===== config.mk =====
export PLATFORM = ihp-sg13g2
export DESIGN_NAME = gshare_bpred_flat
export DESIGN_NICKNAME = d
export VERILOG_FILES = /design/src/rtl/gshare_bpred_if.sv /design/src/rtl/gshare_bpred.sv /design/src/flat_wrapper.sv
export SDC_FILE = /design/constraint.sdc
export NUM_CORES = 2
export LEC_CHECK = 0
export BUFFER_PORTS_ARGS = -buffer_cell sg13g2_buf_4
export CORE_MARGIN = 20
export CORE_UTILIZATION = 55
export DETAILED_ROUTE_END_ITERATION = 6
export PLACE_DENSITY = 0.77
export SYNTH_ARGS = -nofsm -noshare
export SYNTH_HDL_FRONTEND = slang
export SYNTH_SLANG_ARGS = --single-unit

===== constraint.sdc =====
create_clock -name clk -period 2.3 [get_ports clk]
set_input_delay 0.23 -clock clk [delete_from_list [all_inputs] [get_ports clk]]
set_output_delay 0.23 -clock clk [all_outputs]
set_load 0.01 [all_outputs]

===== src/rtl/gshare_bpred_if.sv =====
// Fetch/AGEX-facing bus of the gshare branch predictor.
// slave  : predictor side (takes lookup PC and resolved updates, returns prediction + stats).
// master : pipeline side (drives lookup PC and updates, consumes prediction + stats).
// Signals:
//   lookup_pc_i                 fetch PC
//   pred_taken_o, btb_hit_o     prediction flags
//   pred_target_o               predicted target (0 on miss)
//   bhr_o, pht_index_o,         prediction-time metadata carried down the pipe
//   pht_entry_o, btb_index_o
//   upd_*                       resolved control-flow outcome from AGEX
//   stat_upd_cnt_o, stat_mispred_cnt_o  performance counters
interface gshare_bpred_if #(
  parameter int unsigned DBITS    = 32,
  parameter int unsigned BHR_BITS = 8,
  parameter int unsigned PHT_BITS = 8,
  parameter int unsigned BTB_BITS = 4,
  parameter int unsigned CNT_BITS = 32
);
  logic [DBITS-1:0]    lookup_pc_i;
  logic                pred_taken_o;
  logic                btb_hit_o;
  logic [DBITS-1:0]    pred_target_o;
  logic [BHR_BITS-1:0] bhr_o;
  logic [PHT_BITS-1:0] pht_index_o;
  logic [1:0]          pht_entry_o;
  logic [BTB_BITS-1:0] btb_index_o;

  logic                upd_valid_i;
  logic                upd_is_br_i;
  logic [DBITS-1:0]    upd_pc_i;
  logic                upd_taken_i;
  logic [DBITS-1:0]    upd_target_i;
  logic [PHT_BITS-1:0] upd_pht_index_i;
  logic                upd_mispred_i;

  logic [CNT_BITS-1:0] stat_upd_cnt_o;
  logic [CNT_BITS-1:0] stat_mispred_cnt_o;

  modport master (
    output lookup_pc_i,
    input  pred_taken_o, btb_hit_o, pred_target_o, bhr_o, pht_index_o, pht_entry_o, btb_index_o,
    output upd_valid_i, upd_is_br_i, upd_pc_i, upd_taken_i, upd_target_i, upd_pht_index_i,
    output upd_mispred_i,
    input  stat_upd_cnt_o, stat_mispred_cnt_o
  );

  modport slave (
    input  lookup_pc_i,
    output pred_taken_o, btb_hit_o, pred_target_o, bhr_o, pht_index_o, pht_entry_o, btb_index_o,
    input  upd_valid_i, upd_is_br_i, upd_pc_i, upd_taken_i, upd_target_i, upd_pht_index_i,
    input  upd_mispred_i,
    output stat_upd_cnt_o, stat_mispred_cnt_o
  );
endinterface


===== src/rtl/gshare_bpred.sv =====
// Gshare/bimodal/global direction predictor with a direct-mapped BTB.
// Lookup is combinational from bp.lookup_pc_i and current state; updates from AGEX train the
// PHT, BHR and BTB at the clock edge. Reads always see pre-update state (read-before-write).
// Ports:
//   clk    clock
//   reset  synchronous, active-high; clears PHT to weakly-not-taken, BHR, BTB valids, counters
//   bp     predictor-side bus (see gshare_bpred_if)
module gshare_bpred #(
  parameter int unsigned DBITS      = 32,
  parameter int unsigned BHR_BITS   = 8,
  parameter int unsigned PHT_BITS   = 8,
  parameter int unsigned BTB_BITS   = 4,
  parameter int unsigned INDEX_MODE = 0,
  parameter int unsigned CNT_BITS   = 32
) (
  input  logic          clk,
  input  logic          reset,
  gshare_bpred_if.slave bp
);

  localparam int unsigned PhtEntries = 2 ** PHT_BITS;
  localparam int unsigned BtbEntries = 2 ** BTB_BITS;
  localparam int unsigned TagBits    = DBITS - BTB_BITS - 2;

  // State
  logic [1:0]            pht_q [PhtEntries];
  logic [1:0]            pht_d [PhtEntries];
  logic [BHR_BITS-1:0]   bhr_q, bhr_d;
  logic [BtbEntries-1:0] btb_valid_q, btb_valid_d;
  logic [CNT_BITS-1:0]   upd_cnt_q, upd_cnt_d;
  logic [CNT_BITS-1:0]   mis_cnt_q, mis_cnt_d;

  // BTB payload needs no reset: it is only ever observed through a valid bit
  logic                  btb_jmp_q [BtbEntries];
  logic [TagBits-1:0]    btb_tag_q [BtbEntries];
  logic [DBITS-1:0]      btb_tgt_q [BtbEntries];

  // Lookup
  logic [PHT_BITS-1:0]   lk_pht_idx;
  logic [BTB_BITS-1:0]   lk_btb_idx;
  logic [TagBits-1:0]    lk_tag;
  logic                  lk_hit;

  // Update decode
  logic [BTB_BITS-1:0]   up_btb_idx;
  logic [TagBits-1:0]    up_tag;
  logic                  up_br;
  logic                  up_btb_wr;
  logic [1:0]            up_ctr;

  logic                  unused_pc_lsbs;
  assign unused_pc_lsbs = ^{bp.lookup_pc_i[1:0], bp.upd_pc_i[1:0]};

  always_comb begin
    lk_btb_idx = bp.lookup_pc_i[BTB_BITS+1:2];
    lk_tag     = bp.lookup_pc_i[DBITS-1:BTB_BITS+2];
    if (INDEX_MODE == 1) begin
      lk_pht_idx = bp.lookup_pc_i[PHT_BITS+1:2];
    end else if (INDEX_MODE == 2) begin
      lk_pht_idx = PHT_BITS'(bhr_q);
    end else begin
      lk_pht_idx = bp.lookup_pc_i[PHT_BITS+1:2] ^ PHT_BITS'(bhr_q);
    end
    lk_hit = btb_valid_q[lk_btb_idx] && (btb_tag_q[lk_btb_idx] == lk_tag);
  end

  assign bp.btb_hit_o     = lk_hit;
  assign bp.pred_target_o = lk_hit ? btb_tgt_q[lk_btb_idx] : '0;
  assign bp.pred_taken_o  = lk_hit && (btb_jmp_q[lk_btb_idx] || pht_q[lk_pht_idx][1]);
  assign bp.bhr_o         = bhr_q;
  assign bp.pht_index_o   = lk_pht_idx;
  assign bp.pht_entry_o   = pht_q[lk_pht_idx];
  assign bp.btb_index_o   = lk_btb_idx;

  assign bp.stat_upd_cnt_o     = upd_cnt_q;
  assign bp.stat_mispred_cnt_o = mis_cnt_q;

  // Next state
  always_comb begin
    up_btb_idx  = bp.upd_pc_i[BTB_BITS+1:2];
    up_tag      = bp.upd_pc_i[DBITS-1:BTB_BITS+2];
    up_br       = bp.upd_valid_i && bp.upd_is_br_i;
    // Jumps always install; branches only when taken
    up_btb_wr   = bp.upd_valid_i && (!bp.upd_is_br_i || bp.upd_taken_i);
    up_ctr      = pht_q[bp.upd_pht_index_i];

    pht_d       = pht_q;
    bhr_d       = bhr_q;
    btb_valid_d = btb_valid_q;
    upd_cnt_d   = upd_cnt_q;
    mis_cnt_d   = mis_cnt_q;

    if (up_br) begin
      if (bp.upd_taken_i && (up_ctr != 2'b11)) begin
        pht_d[bp.upd_pht_index_i] = up_ctr + 2'd1;
      end else if (!bp.upd_taken_i && (up_ctr != 2'b00)) begin
        pht_d[bp.upd_pht_index_i] = up_ctr - 2'd1;
      end
      // Truncating the concatenation keeps {bhr[BHR_BITS-2:0], taken}, and just taken for 1 bit
      bhr_d = BHR_BITS'({bhr_q, bp.upd_taken_i});
    end

    if (up_btb_wr) begin
      btb_valid_d[up_btb_idx] = 1'b1;
    end

    if (bp.upd_valid_i) begin
      upd_cnt_d = upd_cnt_q + CNT_BITS'(1);
      if (bp.upd_mispred_i) begin
        mis_cnt_d = mis_cnt_q + CNT_BITS'(1);
      end
    end
  end

  always_ff @(posedge clk) begin
    if (reset) begin
      for (int unsigned i = 0; i < PhtEntries; i++) begin
        pht_q[i] <= 2'b01;
      end
      bhr_q       <= '0;
      btb_valid_q <= '0;
      upd_cnt_q   <= '0;
      mis_cnt_q   <= '0;
    end else begin
      pht_q       <= pht_d;
      bhr_q       <= bhr_d;
      btb_valid_q <= btb_valid_d;
      upd_cnt_q   <= upd_cnt_d;
      mis_cnt_q   <= mis_cnt_d;
    end
  end

  // A write landing during reset is harmless: its valid bit is cleared in the same edge
  always_ff @(posedge clk) begin
    if (up_btb_wr) begin
      btb_jmp_q[up_btb_idx] <= !bp.upd_is_br_i;
      btb_tag_q[up_btb_idx] <= up_tag;
      btb_tgt_q[up_btb_idx] <= bp.upd_target_i;
    end
  end

endmodule


===== src/flat_wrapper.sv =====
// flat-port wrapper written by rule: the top's interface ports become plain ports
module gshare_bpred_flat 
#(
  parameter int unsigned DBITS      = 32,
  parameter int unsigned BHR_BITS   = 8,
  parameter int unsigned PHT_BITS   = 8,
  parameter int unsigned BTB_BITS   = 4,
  parameter int unsigned INDEX_MODE = 0,
  parameter int unsigned CNT_BITS   = 32
)
  (clk, reset, bp_lookup_pc_i, bp_pred_taken_o, bp_btb_hit_o, bp_pred_target_o, bp_bhr_o, bp_pht_index_o, bp_pht_entry_o, bp_btb_index_o, bp_upd_valid_i, bp_upd_is_br_i, bp_upd_pc_i, bp_upd_taken_i, bp_upd_target_i, bp_upd_pht_index_i, bp_upd_mispred_i, bp_stat_upd_cnt_o, bp_stat_mispred_cnt_o);
  gshare_bpred_if #(.DBITS(DBITS), .BHR_BITS(BHR_BITS), .PHT_BITS(PHT_BITS), .BTB_BITS(BTB_BITS), .CNT_BITS(CNT_BITS)) bp_i ();
  input  logic clk;
  input  logic reset;
  input wire logic [$bits(bp_i.lookup_pc_i)-1:0] bp_lookup_pc_i;
  output wire logic [$bits(bp_i.pred_taken_o)-1:0] bp_pred_taken_o;
  output wire logic [$bits(bp_i.btb_hit_o)-1:0] bp_btb_hit_o;
  output wire logic [$bits(bp_i.pred_target_o)-1:0] bp_pred_target_o;
  output wire logic [$bits(bp_i.bhr_o)-1:0] bp_bhr_o;
  output wire logic [$bits(bp_i.pht_index_o)-1:0] bp_pht_index_o;
  output wire logic [$bits(bp_i.pht_entry_o)-1:0] bp_pht_entry_o;
  output wire logic [$bits(bp_i.btb_index_o)-1:0] bp_btb_index_o;
  input wire logic [$bits(bp_i.upd_valid_i)-1:0] bp_upd_valid_i;
  input wire logic [$bits(bp_i.upd_is_br_i)-1:0] bp_upd_is_br_i;
  input wire logic [$bits(bp_i.upd_pc_i)-1:0] bp_upd_pc_i;
  input wire logic [$bits(bp_i.upd_taken_i)-1:0] bp_upd_taken_i;
  input wire logic [$bits(bp_i.upd_target_i)-1:0] bp_upd_target_i;
  input wire logic [$bits(bp_i.upd_pht_index_i)-1:0] bp_upd_pht_index_i;
  input wire logic [$bits(bp_i.upd_mispred_i)-1:0] bp_upd_mispred_i;
  output wire logic [$bits(bp_i.stat_upd_cnt_o)-1:0] bp_stat_upd_cnt_o;
  output wire logic [$bits(bp_i.stat_mispred_cnt_o)-1:0] bp_stat_mispred_cnt_o;
  assign bp_i.lookup_pc_i = bp_lookup_pc_i;
  assign bp_pred_taken_o = bp_i.pred_taken_o;
  assign bp_btb_hit_o = bp_i.btb_hit_o;
  assign bp_pred_target_o = bp_i.pred_target_o;
  assign bp_bhr_o = bp_i.bhr_o;
  assign bp_pht_index_o = bp_i.pht_index_o;
  assign bp_pht_entry_o = bp_i.pht_entry_o;
  assign bp_btb_index_o = bp_i.btb_index_o;
  assign bp_i.upd_valid_i = bp_upd_valid_i;
  assign bp_i.upd_is_br_i = bp_upd_is_br_i;
  assign bp_i.upd_pc_i = bp_upd_pc_i;
  assign bp_i.upd_taken_i = bp_upd_taken_i;
  assign bp_i.upd_target_i = bp_upd_target_i;
  assign bp_i.upd_pht_index_i = bp_upd_pht_index_i;
  assign bp_i.upd_mispred_i = bp_upd_mispred_i;
  assign bp_stat_upd_cnt_o = bp_i.stat_upd_cnt_o;
  assign bp_stat_mispred_cnt_o = bp_i.stat_mispred_cnt_o;
  gshare_bpred #(.DBITS(DBITS), .BHR_BITS(BHR_BITS), .PHT_BITS(PHT_BITS), .BTB_BITS(BTB_BITS), .INDEX_MODE(INDEX_MODE), .CNT_BITS(CNT_BITS)) u_core (.clk(clk), .reset(reset), .bp(bp_i));
endmodule

# After elaboration in Yosys (flattened, before gate mapping)
# Memory sizes are Yosys's and may differ from the RTL's.
# Cells that the tools add are included.
[totals]
register_bits = 600
output_inout_bits = 120
elab_cells = 314
mem_bits_rw = 944
n_memories = 3
[mem_list]
columns = ["memory", "depth", "word_bits", "read_ports", "rd_ports_with_merged_regs", "wr", "line", "text"]
rows = [
  ["u_core.btb_tgt_q", 16, 32, 1, 0, 1, "gshare_bpred.sv:36", "logic [DBITS-1:0] btb_tgt_q [BtbEntries];"],
  ["u_core.btb_tag_q", 16, 26, 1, 0, 1, "gshare_bpred.sv:35", "logic [TagBits-1:0] btb_tag_q [BtbEntries];"],
  ["u_core.btb_jmp_q", 16, 1, 1, 0, 1, "gshare_bpred.sv:34", "logic btb_jmp_q [BtbEntries];"],
]
[op_classes]
n_eq_ne = 2
addsub = 4
bitwise = 4
n_reduce_logical = 16
magnitude_cmp = 6
muxes = 19
[op_table]
columns = ["operator", "n"]
rows = [
  ["$bwmux W512", 2],
  ["$mux W512", 2],
  ["$add A32 B1 Y32 const B", 2],
  ["$bmux W2 S8", 2],
  ["$mux W32", 1],
  ["$eq A26 B26 Y1", 1],
  ["$ge A9 B9 Y1 const B", 2],
  ["$not A8 Y9", 2],
  ["$demux W2 S8", 1],
  ["$or A16 B16 Y16", 1],
  ["$lt A4 B5 Y1 const B", 2],
  ["$mux W2", 5],
  ["$lt A9 B1 Y1 const B", 1],
  ["$logic_and A1 B1 Y1", 8],
  ["$xor A8 B8 Y8", 1],
  ["$bmux W1 S4", 1],
  ["$demux W1 S4", 1],
  ["$ge A4 B1 Y1 const B", 1],
  ["$mux W1", 4],
  ["$reduce_and A2 Y1", 2],
  ["$reduce_bool A2 Y1", 2],
  ["$add A2 B1 Y2 const B", 1],
  ["$logic_not A1 Y1", 2],
  ["$logic_or A1 B1 Y1", 2],
  ["other kinds (2)", 2],
]

# Longest topological paths before layout
[depth]
ltp_word = 8
mapped_depth = 17
mapped_depth_nobuf = 9

# Worst setup path before layout
# OpenSTA, ideal clock, no wires.
[synth_path]
path_type = "input to output"
startpoint = "input bp_lookup_pc_i[2]"
endpoint = "output bp_pht_entry_o[0]"
arrival_ps = 1987
required_time_ps = 2070
path_buffers = 5
path_slack_ps = 83
stages = 10
path_cell_list = "buf_4 xor2_1 buf_2 buf_2 buf_2 buf_4 mux4_1 mux4_1 mux4_1 mux4_1"
[synth_via]
elab_chain_cells = 5
[synth_rtl]
columns = ["item", "line", "text"]
rows = [
  ["start, declared", "flat_wrapper.sv:15", "input wire logic [$bits(bp_i.lookup_pc_i)-1:0] bp_lookup_pc_i;"],
  ["$xor A8 B8 Y8", "gshare_bpred.sv:62", "lk_pht_idx = bp.lookup_pc_i[PHT_BITS+1:2] ^ PHT_BITS'(bhr_q);"],
  ["$not A8 Y9 (not written as such)", "gshare_bpred.sv:72", "assign bp.pht_entry_o = pht_q[lk_pht_idx];"],
  ["$bmux W2 S8", "gshare_bpred.sv:72", ""],
  ["$mux W2 (not written as such) (2 in a row)", "gshare_bpred.sv:72", ""],
  ["end, declared", "flat_wrapper.sv:21", "output wire logic [$bits(bp_i.pht_entry_o)-1:0] bp_pht_entry_o;"],
]
# Every way passes these cells. The select of a mux whose other input is x is not followed.

# Final worst setup path
[layout_path]
startpoint = "register u_core.bhr_q[0] (netlist: u_core.bp.bhr_o[0])"
endpoint = "output bp_pred_taken_o"
[layout_via]
elab_chain_cells = 7
[layout_rtl]
columns = ["item", "line", "text"]
rows = [
  ["start, declared", "gshare_bpred.sv:28", "logic [BHR_BITS-1:0] bhr_q, bhr_d;"],
  ["start signal, assigned", "gshare_bpred.sv:126", "bhr_q <= bhr_d;"],
  ["$xor A8 B8 Y8", "gshare_bpred.sv:62", ""],
  ["$not A8 Y9 (not written as such)", "gshare_bpred.sv:69", "assign bp.pred_taken_o = lk_hit && (btb_jmp_q[lk_btb_idx] || pht_q[lk_pht_idx][1]);"],
  ["$bmux W2 S8", "gshare_bpred.sv:69", ""],
  ["$mux W2 (not written as such) (2 in a row)", "gshare_bpred.sv:69", ""],
  ["$logic_or A1 B1 Y1", "gshare_bpred.sv:69", ""],
  ["$logic_and A1 B1 Y1", "gshare_bpred.sv:69", ""],
  ["end, declared", "flat_wrapper.sv:16", "output wire logic [$bits(bp_i.pred_taken_o)-1:0] bp_pred_taken_o;"],
]
# Every way passes these cells. The select of a mux whose other input is x is not followed.

==> impl_results.md <==
* 1st-pass router iterations at 5
* Failing checks: max-fanout violations, negative setup slack
* Hold WS at ~0.16 ns
* GRT Total Usage at a little over an eighth
* Main combinational cell family by area after synthesis: multiplexers
* Mapped Area at 151,000 sq um
* Synth area leader: dfrbpq_1
* Crit path kind: reg2out
* Clk Latency, worst-skew pair at ~0.45 ns
* Routed Antenna Nets at 0
* Crit share post-route at 117%
* Mux cell area share after synthesis at between 30 and 40%
* Arrival time at the worst endpoint at 2.47 ns
* Worst-path clk slew at around 0.020 ns
* Antenna violations before repair at 1
* H-tree depth at 5
* DR iter-0 viols at around 4,200
* Leak at approximately 6.9 uW
* Detailed-route DRC error count at 0
* # port buffers at approximately 230
* Routability-driven placement congestion ratio at 0.537
* Max-cap violation count at 0
* Req. time, crit path at between 2 and 2.5 ns
* Metal2 Wirelength at between 150 and 200 mm
* Period minus WS final at approximately 2.7 ns
* Pins over their fanout limit at 1
* First-pass GRT wire length at between 400 and 500 mm
* Number of global-route vias before repair at roughly 60,000
* Final TNS setup at -68.44 ns
* Synth area leaders: dfrbpq_1, mux2_1, mux4_1, buf_1, nor2b_1
* Sequential-to-total area share from yosys stat at about 50%
* Die extent in y at 564 um
* Worst-Margin Slew at roughly 0.48 ns
* Relative slew slack at about four fifths
* Power Density at 396 nW/um^2
* Routed WL at 337 mm
* Hold Fails Final Rpt at 0
* Tapcell Cnt at 0
* Status: complete, but fails checks
* Fin util at between 60% and 70%
* Setup slack at placement at -0.880 ns
* Avg Inst Size Synth at approximately 24 sq um
* Final worst slack at -0.395 ns
* Metal3 WL at 141 mm
* Synth warn at 1
* Fmax at roughly 0.37 GHz
* Max-slew violation count at 0
* Vias per cell at roughly 6.5
* Worst vdd ir at 7.75 mV
* RSZ-0062 raised after global routing: yes
* Die area at around 320,000 sq um
* Sink Count at about 1,500
* # IOs at between 200 and 250
* Simple-Gate Fraction of Synth Area at 9.81%
* WL Metal4 at 19.2 mm
* Crit start category: register
* #FFs+latches synth at around 1,500
* Largest net degree at the start of global routing at 17
* Starting density of the core at 55.7%
* Min-Delay Path Class: in2reg
* Top cells by count, synth: dfrbpq_1, mux2_1, mux4_1
* Setup violators final at 545
* Core Region at roughly 270,000 sq um
* Congestion Overflow GR at 0
* Diode count at 0
* Gate Count Post-Synth at about 6,200
* Predominant post-synthesis flop cell: dfrbpq_1
* Cts bufs inserted at around 240
* Top-area cell type share of the netlist area at between 50 and 60%
* Max FO, Critical Path at 7
* Xor/xnor share of the synthesized area at less than 1%
* Dpl hpwl at around 250 mm
* Die X at between 500 and 600 um
* CTS tree: done
* Via count at between 50,000 and 60,000
* Post-synthesis compound-gate area fraction at less than 1%
* Net count, final at approximately 9,000
* Most used standard cell by instance count after synthesis: dfrbpq_1
* Drt wl/cell at 37.8 um
* Share of cells above drive strength 1 at around 15%
* Maximum clock path buffer count at 4
* Area grow syn2layout at 24.6%
* Root Driver: buf_16
* Clock Skew at between 0.015 and 0.02 ns
* CP Capture Type: output port
* Rows at 137
* Synth cell types at 41
power breakdown:
part	total, uW	switching [uW]	internal, uW
clock	23600	8190	15400
combinational	8880	3310	5570
sequential	42100	1380	40700
total	74600	12900	61700
worst paths after layout:
kind / to / cells past startpoint / slack, ns / startpoint
min: u_core.btb_tag_q[5][12] / 3 / 0.16 / bp_upd_pc_i[18]
max: bp_pred_taken_o / 14 / -0.40 / u_core.bp.bhr_o[0]
max reg2reg: u_core.pht_q[149] / 17 / -0.14 / u_core.pht_q[279]
min reg2reg: u_core.btb_jmp_q[1] / 2 / 0.29 / u_core.btb_jmp_q[1]
metrics by stage:
| step | instance area, sq um | total power (uW) | instances |
|---|---|---|---|
| 2_1_floorplan | 162000 | 47800 | 7730 |
| 3_3_place_gp | 172000 | 49900 | 8510 |
| 3_5_place_dp | 172000 | 50200 | 8515 |
| 4_1_cts | 185000 | 73800 | 8839 |
| 5_1_grt | 188000 | 76200 | 8909 |
| 6_report | 188000 | 74600 | 8909 |
sequential cells by signal (all words and copies together) (netlist names):
name,count
u_core.bp.bhr_o,8
u_core.bp.stat_mispred_cnt_o,32
u_core.bp.stat_upd_cnt_o,32
u_core.btb_jmp_q,16
u_core.btb_tag_q,416
u_core.btb_tgt_q,512
u_core.btb_valid_q,16
u_core.pht_q,512
cells in the final DEF (no fill, tap or decap), types with 11 or more instances in the layout:
cell type and count:
a21oi_1 25, a221oi_1 19, a22oi_1 20, and2_1 27, and4_1 12, buf_1 716
buf_16 359, buf_2 259, buf_4 318, buf_8 227, dfrbpq_1 1537, dlygate4sd3_1 59
inv_1 24, mux2_1 1513, mux4_1 559, nand2_1 155, nand2b_1 39, nand3_1 76
nand3b_1 11, nand4_1 169, nor2_1 312, nor2b_1 281, nor2b_2 21, nor3_1 57
nor3_2 24, nor4_1 11, nor4_2 65, o21ai_1 53, or2_1 273, tiehi 1544
xnor2_1 50, xor2_1 46
layout make-up:
class | count | area (sq um)
clock buffer | 243 | 11000
fill | 10900 | 83000
tie | 1544 | 11200
sequential | 1544 | 75700
multi-input combinational | 3851 | 66300
inverter | 32 | 192
timing repair buffer | 1695 | 23700
critical path, cell delays in order, from the launching register on:
cell and delay [ns]:
dfrbpq_1 0.18, xor2_1 0.15, buf_8 0.13, buf_2 0.09, buf_8 0.08, buf_8 0.09, buf_8 0.09, mux4_1 0.22
mux4_1 0.27, mux4_1 0.22, mux4_1 0.21, buf_8 0.10, nor2_2 0.06, nor2_2 0.04, buf_4 0.08
kinds of logic after synthesis:
kind of cell,count (synthesis)
XOR/XNOR,96
buffers and inverters,791
AO/OA/AOI/OAI,123
other,1
multiplexers,2073
AND/OR/NAND/NOR,1559
flip-flops,1544
routing by layer:
layer   share of wire (%)  GRT usage, %
Metal5               0.50         0.101
Metal4                5.7         0.872
Metal3                 42          20.3
Metal2                 52          32.1
timing repair:
item / 4_1_cts / 5_1_grt
pin swaps: 15 / 67
setup buffers: 25 / 110
resized for setup: 86 / 262
endpoints found under the setup margin: 392 / 509
hold buffers: 59 / 0
hold endpoints to repair: 211 / 0
(Power assumes the default switching activity.)
